## src/rtl/hvl_stream_deframer_pkg.sv

```systemverilog
// Shared types for the HVL stream deframer.
// Holds the header layout, error codes, FSM states and buffer beat.
package hvl_stream_pkg;

   localparam logic [7:0] HVL_STREAM_MAGIC = 8'hA5;

   typedef struct packed {
      logic [7:0] magic;
      logic [7:0] tag;
      logic [7:0] rsvd;
      logic [7:0] len;
   } hdr_t;

   typedef enum logic [1:0] {
      ERR_NONE  = 2'd0,
      ERR_MAGIC = 2'd1,
      ERR_LEN   = 2'd2,
      ERR_CSUM  = 2'd3
   } err_code_t;

   typedef enum logic [1:0] {
      ST_HDR,
      ST_PAYLOAD,
      ST_CSUM
   } state_t;

   // 42-bit buffer entry: payload word plus sideband
   typedef struct packed {
      logic [31:0] dat;
      logic        sop;
      logic        eop;
      logic [7:0]  tag;
   } beat_t;

endpackage

```

## src/rtl/hvl_stream_deframer_if.sv

```systemverilog
// Word-stream bundle between the fifo bridge, deframer and consumer.
// master = stimulus/upstream side, slave = deframer side.
interface hvl_stream_deframer_if;

   logic        in_valid;
   logic        in_ready;
   logic [31:0] in_dat;
   logic        out_valid;
   logic        out_ready;
   logic [31:0] out_dat;
   logic        out_sop;
   logic        out_eop;
   logic [7:0]  out_tag;
   logic        err_valid;
   logic [1:0]  err_code;
   logic [15:0] pkt_count;

   modport master (
      output in_valid, in_dat, out_ready,
      input  in_ready, out_valid, out_dat, out_sop,
      input  out_eop, out_tag, err_valid, err_code,
      input  pkt_count
   );

   modport slave (
      input  in_valid, in_dat, out_ready,
      output in_ready, out_valid, out_dat, out_sop,
      output out_eop, out_tag, err_valid, err_code,
      output pkt_count
   );

endinterface

```

## src/rtl/hvl_stream_deframer_skid2.sv

```systemverilog
// 2-entry ready/valid FIFO for deframer payload beats.
// Ports: clock/reset, push_i/din_i, pop_i, valid_o/dout_o, cnt_o.
module hvl_stream_skid2 (
   input  logic                 clock,
   input  logic                 reset,
   input  logic                 push_i,
   input  hvl_stream_pkg::beat_t din_i,
   input  logic                 pop_i,
   output logic                 valid_o,
   output hvl_stream_pkg::beat_t dout_o,
   output logic [1:0]           cnt_o
);
   import hvl_stream_pkg::*;

   beat_t      mem_q [2];
   logic       wr_q;
   logic       rd_q;
   logic [1:0] cnt_q;
   logic [1:0] cnt_d;
   logic       push;
   logic       pop;

   assign push  = push_i && (cnt_q != 2'd2);
   assign pop   = pop_i && (cnt_q != 2'd0);
   assign cnt_d = cnt_q + {1'b0, push} - {1'b0, pop};

   always_ff @(posedge clock) begin
      if (!reset) begin
         mem_q[0] <= '0;
         mem_q[1] <= '0;
         wr_q     <= 1'b0;
         rd_q     <= 1'b0;
         cnt_q    <= 2'd0;
      end else begin
         if (push) begin
            mem_q[wr_q] <= din_i;
            wr_q        <= ~wr_q;
         end
         if (pop) rd_q <= ~rd_q;
         cnt_q <= cnt_d;
      end
   end

   // zero the head when empty so stale data never shows
   assign valid_o = (cnt_q != 2'd0);
   assign dout_o  = valid_o ? mem_q[rd_q] : '0;
   assign cnt_o   = cnt_q;

endmodule

```

## src/rtl/hvl_stream_deframer.sv

```systemverilog
// Parses header/payload/checksum frames from the HVL word stream.
// Ports: clock, reset (active-low sync), bus (slave modport).
module hvl_stream_deframer #(
   parameter int Tmaxlen = 16
) (
   input logic                  clock,
   input logic                  reset,
   hvl_stream_deframer_if.slave bus
);
   import hvl_stream_pkg::*;

   localparam logic [7:0] MAXLEN = 8'(Tmaxlen);

   state_t      state_q;
   logic [7:0]  tag_q;
   logic [7:0]  len_q;
   logic [7:0]  idx_q;
   logic [31:0] csum_q;
   logic        run_q;
   logic        err_valid_q;
   err_code_t   err_code_q;
   logic [15:0] pkt_q;

   hdr_t       hdr;
   beat_t      beat_d;
   beat_t      head;
   logic [1:0] fcnt;
   logic       fvalid;
   logic       in_ready_d;
   logic       acc;
   logic       push;
   logic       last;
   logic       len_bad;

   assign hdr     = bus.in_dat;
   assign len_bad = (hdr.len == 8'd0) || (hdr.len > MAXLEN);
   assign last    = (idx_q == len_q - 8'd1);

   // run_q keeps in_ready low until the first edge out of reset
   always_comb begin
      in_ready_d = 1'b0;
      if (run_q && reset) begin
         if (state_q == ST_PAYLOAD) in_ready_d = (fcnt != 2'd2);
         else                       in_ready_d = 1'b1;
      end
   end

   assign acc  = bus.in_valid && in_ready_d;
   assign push = acc && (state_q == ST_PAYLOAD);

   always_comb begin
      beat_d     = '0;
      beat_d.dat = bus.in_dat;
      beat_d.sop = (idx_q == 8'd0);
      beat_d.eop = last;
      beat_d.tag = tag_q;
   end

   hvl_stream_skid2 u_buf (
      .clock   (clock),
      .reset   (reset),
      .push_i  (push),
      .din_i   (beat_d),
      .pop_i   (bus.out_ready),
      .valid_o (fvalid),
      .dout_o  (head),
      .cnt_o   (fcnt)
   );

   always_ff @(posedge clock) begin
      if (!reset) begin
         state_q     <= ST_HDR;
         tag_q       <= 8'd0;
         len_q       <= 8'd0;
         idx_q       <= 8'd0;
         csum_q      <= 32'd0;
         run_q       <= 1'b0;
         err_valid_q <= 1'b0;
         err_code_q  <= ERR_NONE;
         pkt_q       <= 16'd0;
      end else begin
         run_q       <= 1'b1;
         err_valid_q <= 1'b0;
         unique case (state_q)
            ST_HDR: if (acc) begin
               if (hdr.magic != HVL_STREAM_MAGIC) begin
                  err_valid_q <= 1'b1;
                  err_code_q  <= ERR_MAGIC;
               end else if (len_bad) begin
                  err_valid_q <= 1'b1;
                  err_code_q  <= ERR_LEN;
               end else begin
                  tag_q   <= hdr.tag;
                  len_q   <= hdr.len;
                  idx_q   <= 8'd0;
                  csum_q  <= hdr;
                  state_q <= ST_PAYLOAD;
               end
            end
            ST_PAYLOAD: if (acc) begin
               csum_q <= csum_q ^ bus.in_dat;
               idx_q  <= idx_q + 8'd1;
               if (last) state_q <= ST_CSUM;
            end
            ST_CSUM: if (acc) begin
               if (bus.in_dat == csum_q) begin
                  pkt_q <= pkt_q + 16'd1;
               end else begin
                  err_valid_q <= 1'b1;
                  err_code_q  <= ERR_CSUM;
               end
               state_q <= ST_HDR;
            end
            default: state_q <= ST_HDR;
         endcase
      end
   end

   assign bus.in_ready  = in_ready_d;
   assign bus.out_valid = fvalid;
   assign bus.out_dat   = head.dat;
   assign bus.out_sop   = head.sop;
   assign bus.out_eop   = head.eop;
   assign bus.out_tag   = head.tag;
   assign bus.err_valid = err_valid_q;
   assign bus.err_code  = err_code_q;
   assign bus.pkt_count = pkt_q;

endmodule
```

## src/flat_wrapper.sv

```systemverilog
// flat-port wrapper written by rule: the top's interface ports become plain ports
module hvl_stream_deframer_flat import hvl_stream_pkg::*;
#(
   parameter int Tmaxlen = 16
)
  (clock, reset, bus_in_valid, bus_in_dat, bus_out_ready, bus_in_ready, bus_out_valid, bus_out_dat, bus_out_sop, bus_out_eop, bus_out_tag, bus_err_valid, bus_err_code, bus_pkt_count);
  hvl_stream_deframer_if bus_i ();
  input logic clock;
  input logic reset;
  input wire logic [$bits(bus_i.in_valid)-1:0] bus_in_valid;
  input wire logic [$bits(bus_i.in_dat)-1:0] bus_in_dat;
  input wire logic [$bits(bus_i.out_ready)-1:0] bus_out_ready;
  output wire logic [$bits(bus_i.in_ready)-1:0] bus_in_ready;
  output wire logic [$bits(bus_i.out_valid)-1:0] bus_out_valid;
  output wire logic [$bits(bus_i.out_dat)-1:0] bus_out_dat;
  output wire logic [$bits(bus_i.out_sop)-1:0] bus_out_sop;
  output wire logic [$bits(bus_i.out_eop)-1:0] bus_out_eop;
  output wire logic [$bits(bus_i.out_tag)-1:0] bus_out_tag;
  output wire logic [$bits(bus_i.err_valid)-1:0] bus_err_valid;
  output wire logic [$bits(bus_i.err_code)-1:0] bus_err_code;
  output wire logic [$bits(bus_i.pkt_count)-1:0] bus_pkt_count;
  assign bus_i.in_valid = bus_in_valid;
  assign bus_i.in_dat = bus_in_dat;
  assign bus_i.out_ready = bus_out_ready;
  assign bus_in_ready = bus_i.in_ready;
  assign bus_out_valid = bus_i.out_valid;
  assign bus_out_dat = bus_i.out_dat;
  assign bus_out_sop = bus_i.out_sop;
  assign bus_out_eop = bus_i.out_eop;
  assign bus_out_tag = bus_i.out_tag;
  assign bus_err_valid = bus_i.err_valid;
  assign bus_err_code = bus_i.err_code;
  assign bus_pkt_count = bus_i.pkt_count;
  hvl_stream_deframer #(.Tmaxlen(Tmaxlen)) u_core (.clock(clock), .reset(reset), .bus(bus_i));
endmodule
```

## config.mk

```make
export PLATFORM = ihp-sg13g2
export DESIGN_NAME = hvl_stream_deframer_flat
export DESIGN_NICKNAME = d
export VERILOG_FILES = /design/src/rtl/hvl_stream_deframer_pkg.sv /design/src/rtl/hvl_stream_deframer_if.sv /design/src/rtl/hvl_stream_deframer_skid2.sv /design/src/rtl/hvl_stream_deframer.sv /design/src/flat_wrapper.sv
export SDC_FILE = /design/constraint.sdc
export NUM_CORES = 1
export LEC_CHECK = 0
export BUFFER_PORTS_ARGS = -buffer_cell sg13g2_buf_2
export CAP_MARGIN = 20
export CORE_ASPECT_RATIO = 1.75
export CORE_MARGIN = 30
export CORE_UTILIZATION = 45
export DETAILED_ROUTE_END_ITERATION = 8
export GPL_ROUTABILITY_DRIVEN = 0
export GPL_TIMING_DRIVEN = 0
export PLACE_DENSITY = 0.7
export RECOVER_POWER = 100
export SLEW_MARGIN = 0
export SYNTH_ARGS = -nofsm -noshare
export SYNTH_HDL_FRONTEND = slang
export SYNTH_HIERARCHICAL = 1
export SYNTH_SLANG_ARGS = --single-unit
export TNS_END_PERCENT = 30
```

## constraint.sdc

```tcl
create_clock -name clock -period 1.7 [get_ports clock]
set_clock_uncertainty 0.15 [all_clocks]
set_input_delay 0.085 -clock clock [delete_from_list [all_inputs] [get_ports clock]]
set_output_delay 0.085 -clock clock [all_outputs]
set_load 0.05 [all_outputs]
```

; ---- After elaboration in Yosys (flattened, before gate mapping)
; Memories as Yosys holds them, arrays and structs flattened. A register that Yosys moved wholly into a read port is not among the register bits.
; Cells that the tools add are included.
; W data, S select, Z words.
[totals]
output_inout_bits = 63
word_cells = 98
ramBits = 84
n_memories = 1
register_bits = 82
[op_classes]
n_bitwise = 5
n_mux = 42
magnitude_cmp = 1
n_addsub = 5
n_reduce_logical = 18
eq_ne = 14
[mem_list]
columns = name, words, width, rd, rd_ports_with_merged_regs, wr, line
row1 = u_core.u_buf.mem_q, 2, 42, 1, 1, 2, hvl_stream_deframer_skid2.sv:15  ; beat_t mem_q [2];
[ops]
columns = operator, count
row1 = $mux W32, 4
row2 = $mux W42, 2
row3 = $pmux W32 S2, 1
row4 = $reduce_or A42 Y1, 1
row5 = $eq A32 B32 Y1, 1
row6 = $mux W8, 4
row7 = $xor A32 B32 Y32, 1
row8 = $mux W2, 11
row9 = $add A16 B1 Y16 const B, 1
row10 = $logic_not A8 Y1, 2
row11 = $mux W1, 16
row12 = $pmux W8 S2, 1
row13 = $reduce_and A5 Y1, 2
row14 = $add A8 B1 Y8 const B, 1
row15 = $eq A8 B8 Y1, 1
row16 = $gt A8 B5 Y1 const B, 1
row17 = $ne A2 B1 Y1 const B, 4
row18 = $ne A2 B2 Y1 const B, 4
row19 = $ne A8 B8 Y1 const B, 1
row20 = $sub A8 B1 Y8 const B, 1
row21 = $pmux W2 S3, 1
row22 = $reduce_and A6 Y1, 1
row23 = $reduce_bool A2 Y1, 3
row24 = $logic_and A1 B1 Y1, 5
row25 = other kinds (12), 15

; ---- Longest topological paths before layout
; Gate-level depths: netlist of the first run.
[logic_depth]
ltp_word = 11
ltp_mapped = 11
ltp_nobuf = 8

; ---- Hierarchy
; The synthesis of the first run kept the hierarchy.
[by_module_without_submodules]
columns = mod, cells_per_inst, n_inst, seq_area_each_um2, area_each_um2
row1 = hvl_stream_skid2, 492, 1, 4360.0, 9035.7
row2 = hvl_stream_deframer, 510, 1, 3821.1, 8218.3

; ---- Least setup slack after synthesis of the first run
; No wires, ideal clock.
[synth_path]
path_type = register to register
start = register u_core.pkt_q[2], in the netlist u_core/bus.pkt_count[2]
end = register u_core.pkt_q[13], in the netlist u_core/bus.pkt_count[13]
path_slack_ns = 0.087
path_stages_with_launch = 7
synth_period_minus_slack_ns = 1.613
n_path_buf = 0
setup_ns = 0.118
arrival_time_ns = 1.346
required_time_ns = 1.432
path_cell_list = dfrbpq_1 -> nand4_1 -> nor2_1 -> nand4_1 -> nor4_2 -> nand4_1 -> mux2_1
[synth_via]
elab_chain_len = 1
[synth_rtl]
columns = item, line
row1 = from (decl), hvl_stream_deframer.sv:22  ; logic [15:0] pkt_q;
row2 = from (signal assigned), hvl_stream_deframer.sv:107  ; pkt_q <= pkt_q + 16'd1;
row3 = $add A16 B1 Y16, hvl_stream_deframer.sv:107
; No other way between the ends.
; A chain may end at the register's enable or synchronous reset.

==> key figures, run 1 <==
Synth
  – Seq/Total Area, Yosys: 0.474
  – Cell count after synthesis: about 1000
  – Synth unique cells: 32
  – Largest family of logic cells by synthesized area: simple AND/OR/NAND/NOR gates
  – Warning count from the yosys run: 5
  – Post-synth top cells: 167 x dfrbpq_1, 159 x and2_1, 117 x mux2_1
  – Post-synthesis compound-gate area fraction: 0.0772
  – Post-synth top flop: dfrbpq_1
  – Post-synthesis mux area share: 0.124
  – Xor-xnor portion of the synthesized cell area: 0.0421
  – Yosys reg bits: 167
  – Most frequent cell after synthesis: dfrbpq_1
  – Syn_area_per_cell: roughly 17 um2
  – Top post-synthesis cells by area: dfrbpq_1 47%, mux2_1 12%, and2_1 8.4%
  – Post-Syn Area: 17300 um2
  – Post-synth top area share: 0.474
  – Simple-Gate Fraction of Synth Area: 0.218
  – Area leader, netlist: dfrbpq_1

Die
  – Tapcells: 0
  – I/O pins: 99
  – Starting Density: 0.456
  – Die Ht: roughly 320 um
  – Die width: 208 um
  – Die area: 66400 um2
  – Core Rows: 68
  – Core ar.: roughly 38000 um2

Timing
  – Slew headroom: 0.882
  – Final setup viols: 0
  – Tcrit/Tclk final: 0.978
  – Pins over their fanout limit: 1
  – RSZ-0062 raised after global routing: yes
  – Worst slew pin tran: 0.297 ns
  – Fin. max-slew vios: 0
  – Fmax: 601 MHz
  – Final worst slack: 0.0372 ns
  – Crit path time final: 1.66 ns
  – Fin. Hold Viols: 0

Worst hold path
  – HP Class: primary input to flop

Outcome
  – Failing checks: fanout limit
  – Outcome: finished, violations left

Clock tree
  – TritonCTS buffer count: a little under 50
  – Root buffer cell: buf_8
  – H-tree depth: 5
  – CTS tree: done
  – Clock Latency Late Sink: 0.37 ns
  – Clk sinks: 167
  – Worst-path clk slew: about 0.03 ns
  – Clock Path Buffers: 3

Run
  – Max-cap violations: 0

Global route
  – Initial antenna violation count: 0
  – Largest net degree at the start of global routing: 17
  – Vias in the first global route: about 8300
  – First-pass GRT wire length: ~61000 um
  – Grt ovf: 0
  – Global-route usage over all layers: 0.0831

Setup path
  – CP required: 1.80 ns
  – Crit end category: flop
  – Critical Path AT: between 1.5 and 2 ns
  – Crit path launch type: flop
  – Worst Path Max Fanout: 8
  – Crit Path Category: flop to flop

Routing
  – DR vias/cell: 5.73
  – 1st-pass router iterations: 6
  – WL per Instance: 28.9 um
  – Initial DRC count: just over 500
  – Antenna Nets Post-Route: 0
  – Routed Wire Length: 41900 um
  – # DRC: 0
  – Routed vias: 8303

Final layout
  – Final nets: 1479
  – Share of layout cells above drive strength 1: 0.155
  – Layout area overhead: 32.0%

Power
  – Switching Fraction: 0.158
  – Final Power: between 0.009 and 0.01 W
  – NetSw: 0.00155 W
  – Pwr Density: 431 nW/um2
  – Comb pwr share: 0.037
  – Sequential Power Share: 0.543
  – Internal power: 0.00827 W
  – Leak: roughly 1100 nW
  – Clock network power share: 0.421
  – Peak VDD IR: 0.00467 V

Placed design
  – Hpwl dp: ~32000 um
  – Placement Setup Slack: -0.398 ns
  – # port buffers: 98
logic make-up (layout without fill, tap and decap cells):
| logic type | count (synthesis) | in the layout |
|---|---|---|
| simple gates | 433 | 433 |
| flops | 167 | 167 |
| compound gates | 141 | 141 |
| mux | 118 | 118 |
| buf+inv | 91 | 372 |
| xor+xnor | 50 | 50 |
| other cells | 2 | 168 |
stage by stage:
stage | hold slack (ns) | setup TNS, ns | utilization | std cells | area [um2]
after detailed placement | 0.0573 | -31.48 | 0.522 | 1326 | 19800
after global routing | 0.0737 | -0.493 | 0.601 | 1448 | 22800
final | 0.0679 | 0 | 0.601 | 1449 | 22800
after CTS | 0.0381 | 0 | 0.594 | 1439 | 22500
after floorplan | -0.0328 | 0 | - | 1167 | 18500
after global placement | 0.0525 | -16.58 | 0.511 | 1265 | 19300
power by group through the flow:
stage / registers (W) / clock network, W / logic, W
after global routing: 0.00532 / 0.00433 / 0.000394
after floorplan: 0.00538 / 0 / 0.000144
after global placement: 0.00537 / 0 / 0.000265
after detailed placement: 0.00537 / 0 / 0.000284
after CTS: 0.00532 / 0.00415 / 0.000354
final: 0.00533 / 0.00413 / 0.000359
path summary, 6_finish.rpt:
check | cells past startpoint | endpoint | from | slack, ns
min reg2reg | 1 | u_core/len_q[7] | u_core/len_q[7] | 0.13
min | 5 | u_core/bus.err_valid | bus_in_dat[5] | 0.07
max reg2reg | 12 | u_core/u_buf/mem_q[0][1] | u_core/run_q | 0.04
max | 12 | u_core/u_buf/mem_q[0][1] | u_core/run_q | 0.04
timing repair:
item | CTS | global route
hold endpoints to repair | 121 | 0
setup buffers | 12 | 12
pin swaps | 7 | 12
hold buffers | 45 | 0
setup endpoints to repair | 151 | 134
gates resized for setup | 66 | 51
area by class of cell:
| cell class | instances | area, um2 |
|---|---|---|
| Inverter | 14 | 81.6 |
| Tie cell | 167 | 1210 |
| Timing Repair Buffer | 227 | 2600 |
| Sequential cell | 167 | 8190 |
| Clock inverter | 7 | 38.1 |
| Antenna cell | 1 | 5.44 |
| Fill cell | 1970 | 15100 |
| Buffer | 75 | 1030 |
| Clock buffer | 49 | 1500 |
| Multi-Input combinational cell | 742 | 8120 |
state kept, by name (all words and copies together) (netlist names), 2 cells and up, named ones only:
name	flops
u_core/bus.err_code	2
u_core/bus.pkt_count	16
u_core/csum_q	32
u_core/idx_q	8
u_core/len_q	8
u_core/state_q	2
u_core/tag_q	8
u_core/u_buf/cnt_o	2
u_core/u_buf/mem_q	84
critical path, stage by stage, from the launching register on:
cell,delay [ns]
dfrbpq_1,0.18
nand3_1,0.15
a21oi_2,0.10
nand2_1,0.07
buf_2,0.10
inv_4,0.05
buf_8,0.08
buf_8,0.07
nand3_1,0.10
buf_8,0.14
buf_16,0.09
buf_4,0.11
mux2_1,0.15
layer usage:
metal / vias to the layer above / GRT usage / wire [um]
Metal1: 4219 / - / -
Metal2: 3749 / 0.227 / 23500
Metal3: 331 / 0.111 / 15700
Metal4: 4 / 0.00561 / 2700
Metal5: - / 0 / 21
cells in the final DEF (no fill, tap or decap), types with 56 or more instances in the layout:
cell type,netlist,final
buf_8,6,56
dfrbpq_1,167,164
mux2_1,117,117
nand2_1,94,93
a21oi_1,78,69
and2_1,159,159
nor2_1,60,58
tiehi,2,167
buf_2,18,87
buf_1,42,113
(Power assumes the default switching activity.)
==> run 2: changes to the inputs <==
Settings changed: PLACE_DENSITY 0.7 to unset, PLACE_DENSITY_LB_ADDON set to 0.15, TNS_END_PERCENT 30 to 10.
==> key figures, run 2 (synthesis results as in run 1) <==
Timing
  – Fin. max-slew vios: 0
  – Setup tns final: 0 ns
  – Final setup viols: 0
  – Tcrit/Tclk final: 0.997
  – RSZ-0062 raised after global routing: yes
  – Fin. Hold Viols: 0
  – Fmax: ~590 MHz
  – Worst slew pin tran: 0.377 ns
  – Slew headroom: 0.850
  – Crit path time final: 1.69 ns
  – Pins over their fanout limit: 1

Outcome
  – Outcome: finished, violations left
  – Failing checks: fanout limit

Final layout
  – # diodes: 0
  – Most flops, register: u_core/u_buf/mem_q
  – Max FFs per register: 84
  – Fin util: 0.603
  – Final nets: 1475
  – Share of layout cells above drive strength 1: 0.161
  – Commonest non-fill, non-tap cell in the layout: tiehi
  – Fin cells: 1444
  – Final instance area: 22800 um2
  – Commonest non-fill, non-tap cells in the layout: 167 x tiehi, 164 x dfrbpq_1, 159 x and2_1, 117 x mux2_1, 100 x buf_1
  – Layout area overhead: 32.4%

Placed design
  – # port buffers: roughly 100
  – Number of instances in the placed design: 1326
  – Area post-placement: 19800 um2
  – Hpwl dp: around 32000 um

Setup path
  – CP max-delay cell: dlygate4sd3_1
  – Crit Path Category: primary input to flop
  – Crit path top cell by count: buf_1
  – CP Cell Sequence: dlygate4sd3_1, buf_1, nand3_1, buf_1, buf_1, nor2_2, and4_1, buf_1, buf_1, buf_2, nand2_1, a21oi_1
  – Critical Path AT: 1.79 ns
  – Reg2reg start: u_core/run_q
  – Critical path's largest stage delay: 0.34 ns
  – Top delay family on crit path: buffers and inverters
  – Critical Path Source: reset
  – CP required: 1.79 ns
  – Worst Path Max Fanout: 8
  – Crit end category: flop
  – Crit path launch type: primary input
  – WP buf/inv: 7

Routing
  – DR vias/cell: 5.71
  – Routed Wire Length: 42100 um
  – # DRC: 0
  – Routed vias: 8247
  – Initial DRC count: 510
  – 1st-pass router iterations: 4
  – WL per Instance: 29.2 um
  – Antenna Nets Post-Route: 0

Worst hold path
  – HP Class: primary input to flop
  – Hold path start: bus_in_dat[7]

Clock tree
  – Clk sinks: about 170
  – Clock Path Buffers: 3
  – Clock Latency Late Sink: 0.38 ns
  – TritonCTS buffer count: 49
  – H-tree depth: 5
  – CTS tree: done
  – Worst-path clk slew: 0.03 ns
  – Root buffer cell: buf_8

Die
  – I/O pins: 99
  – Core Rows: 68
  – Core ar.: 37900 um2
  – Die width: 208 um
  – Die area: 66400 um2
  – Die Ht: 319 um
  – Starting Density: 0.456
  – Tapcells: 0

Power
  – Leak: 1090 nW
  – Pwr Density: 430 nW/um2
  – Final Power: 0.00981 W
  – Peak VDD IR: 0.00961 V

Global route
  – First-pass GRT wire length: 62000 um
  – Largest net degree at the start of global routing: 17
  – Initial antenna violation count: 0
  – Grt ovf: 0
  – Global-route usage over all layers: 0.0850
  – Vias in the first global route: between 8000 and 9000

Run
  – Max-cap violations: 0
run 2: changes by cell type in the layout (fill, tap and decap cells not counted), sizes merged:
cell / before / now
dlygate4sd3: 45 / 44
buf: 306 / 303
antennanp: 1 / 0
run 2: path summary, 6_finish.rpt:
check | endpoint | slack, ns | cells after the start
worst min register to register | u_core/len_q[7] | 0.13 | 1
worst max register to register | u_core/tag_q[7] | 0.005 | 10
worst max-delay path | u_core/tag_q[7] | 0.005 | 12
worst min-delay path | u_core/bus.err_valid | 0.05 | 5
run 2: power by group:
group / internal [W] / switching, W
logic: 0.000139 / 0.000221
registers: 0.00532 / 0.000000998
clock network: 0.00280 / 0.00133
total: 0.00827 / 0.00155
run 2: per-layer routing:
layer | track usage | up-vias | wire length [um]
Metal1 | - | 4203 | -
Metal2 | 0.232 | 3795 | 24000
Metal3 | 0.115 | 247 | 16000
Metal4 | 0.00450 | 2 | 2210
Metal5 | 0 | - | 0
run 2: stage by stage:
step | setup slack, ns | hold slack [ns]
after global placement | -0.248 | 0.0530
final | 0.00529 | 0.0454
after CTS | -0.0254 | 0.00467
after global routing | -0.0844 | 0.0474
after floorplan | 0.0865 | -0.0328
after detailed placement | -0.446 | 0.0560
run 2: layout make-up:
cell class / instances / area [um2]
fill: 2022 / 15000
clock buffer: 49 / 1500
timing repair buffer: 221 / 2650
clock inverter: 7 / 38.1
multi-input combinational: 742 / 8100
sequential: 167 / 8190
tie: 167 / 1210
inverter: 14 / 81.6
buffer: 77 / 1080
run 2: timing repair:
item	CTS	global route
hold buffers	44	0
cloned	0	0
endpoints found under the hold margin	123	0
endpoints found under the setup margin	155	159
resized for setup	85	56
pin swaps	10	6
setup buffers	9	9
run 2: worst register-to-register path, delay by kind of cell, from the launching register on:
| family | cells | stage delay (ns) |
|---|---|---|
| buffers and inverters | 5 | 0.71 |
| and+or+nand+nor | 4 | 0.45 |
| DFF | 1 | 0.18 |
| AOI/OAI and AO/OA | 1 | 0.08 |
==> run 3: changes to the inputs <==
Settings changed: CORE_MARGIN 30 to unset.
==> key figures, run 3 (synthesis results as in run 1) <==
Outcome
  – Outcome: finished, violations left
  – Failing checks: fanout limit

Final layout
  – Share of layout cells above drive strength 1: 0.157
  – Layout area overhead: 32.7%
  – Most flops, register: u_core/u_buf/mem_q
  – # diodes: 0
  – Commonest non-fill, non-tap cells in the layout: 167 x tiehi, 162 x dfrbpq_1, 159 x and2_1, 117 x mux2_1, 109 x buf_1
  – Area of the multi-input gates: 8110 um2
  – Sequential Area: 8190 um2
  – Max FFs per register: 84
  – Final nets: 1473
  – Filler instances: just over 2000
  – Commonest non-fill, non-tap cell in the layout: tiehi

Setup path
  – Critical Path AT: 1.80 ns
  – Crit Path Category: primary input to flop
  – Cells on worst reg2reg path: 9
  – Worst r2r dst: u_core/bus.pkt_count[3]
  – Crit end category: flop
  – CP required: 1.81 ns
  – Critical Path Source: bus_in_dat[7]
  – Reg2reg setup slack: 0.009 ns
  – Worst Path Max Fanout: 8
  – Crit path launch type: primary input
  – Reg2reg start: u_core/csum_q[7]
  – CP Capture Point: u_core/bus.pkt_count[3]

Die
  – Starting Density: 0.456
  – Die Ht: about 300 um
  – Tapcells: 0
  – Core ar.: 37900 um2
  – Core Rows: 68
  – I/O pins: 99
  – Die area: 53800 um2
  – Die width: approximately 180 um

Placed design
  – Placement Setup Slack: -0.455 ns
  – Hpwl dp: between 30000 and 40000 um
  – # port buffers: 98

Routing
  – DR vias/cell: 5.72
  – WL per Instance: 28.5 um
  – Antenna Nets Post-Route: 0
  – # DRC: 0
  – Routed vias: 8248
  – Initial DRC count: 415
  – Routed Wire Length: between 40000 and 50000 um
  – 1st-pass router iterations: 5

Global route
  – Global-route usage over all layers: 0.102
  – Largest net degree at the start of global routing: 17
  – Grt ovf: 0
  – Vias in the first global route: 8168
  – Initial antenna violation count: 0
  – First-pass GRT wire length: 60500 um

Clock tree
  – Clk sinks: 167
  – Root buffer cell: buf_8
  – Clock Latency Late Sink: 0.38 ns
  – Clock Path Buffers: 3
  – CTS tree: done
  – Worst-path clk slew: ~0.030 ns
  – TritonCTS buffer count: 49
  – H-tree depth: 5

Worst hold path
  – HP Class: primary input to flop
  – WHS Path Cells: 5

Power
  – Pwr Density: 430 nW/um2
  – Leak: 1090 nW
  – Final Power: 0.00984 W
  – Peak VDD IR: between 0.004 and 0.005 V

Timing
  – RSZ-0062 raised after global routing: yes
  – Fin. max-slew vios: 0
  – Final worst slack: 0.00883 ns
  – Pins over their fanout limit: 1
  – Crit path time final: 1.69 ns
  – Slew headroom: 0.862
  – Setup tns final: 0 ns
  – Worst slew pin tran: 0.347 ns
  – Fmax: around 600 MHz
  – Fin. Hold Viols: 0
  – Final setup viols: 0
  – Tcrit/Tclk final: 0.995

Run
  – Max-cap violations: 0
[run 3: area by class of cell]
type | instances | share of cell area
repair buffers | 219 | 0.121
tie cells | 167 | 0.0529
flip-flops and latches | 167 | 0.358
inverters | 14 | 0.00357
plain buffers | 77 | 0.0434
multi-input cells | 742 | 0.354
clock buffers | 49 | 0.0657
clock inverters | 7 | 0.00166
[run 3: metrics by stage]
| step | std cells | utilization | hold WS [ns] | cell area, um2 |
|---|---|---|---|---|
| 3_3_place_gp | 1265 | 0.511 | 0.0520 | 19300 |
| 6_report | 1442 | 0.604 | 0.0309 | 22900 |
| 5_1_grt | 1442 | 0.604 | 0.0362 | 22900 |
| 2_1_floorplan | 1167 | - | -0.0328 | 18500 |
| 3_5_place_dp | 1326 | 0.522 | 0.0550 | 19800 |
| 4_1_cts | 1435 | 0.595 | 0.000394 | 22600 |
[run 3: how the worst min path moves through the flow]
stage,slack [ns],endpoint,from
2_1_floorplan,-0.03,u_core/run_q,reset
3_5_place_dp,0.06,u_core/run_q,reset
4_1_cts,0.0004,u_core/bus.pkt_count[1],reset
3_3_place_gp,0.05,u_core/run_q,reset
6_report,0.03,u_core/bus.err_code[1],bus_in_dat[24]
5_1_grt,0.04,u_core/bus.pkt_count[1],reset
[run 3: layer usage]
layer   wire (um)  up-vias  share of wire  GRT usage
Metal1          -     4201              -          -
Metal2      23700     3830           0.58      0.288
Metal3      15300      217           0.37      0.132
Metal4       2020        0          0.049    0.00718
Metal5          0        -              0          0
[run 3: critical path, cell delays in order]
cell	delay [ns]
dlygate4sd3_1	0.36
buf_2	0.12
xor2_1	0.13
nor4_2	0.21
nand3_1	0.12
buf_2	0.10
nor3_2	0.14
buf_4	0.15
buf_8	0.08
nand4_1	0.13
mux2_1	0.17
[run 3: repair_timing]
| action | CTS | global route |
|---|---|---|
| setup buffers | 10 | 7 |
| pin swaps | 9 | 16 |
| resized for setup | 85 | 69 |
| endpoints found under the hold margin | 123 | 0 |
| setup endpoints to repair | 154 | 154 |
| hold buffers | 43 | 0 |
[run 3: power by group]
part	switching (W)	total, W	internal, W
logic	0.000224	0.000363	0.000139
registers	0.00000130	0.00533	0.00532
clock network	0.00135	0.00416	0.00280
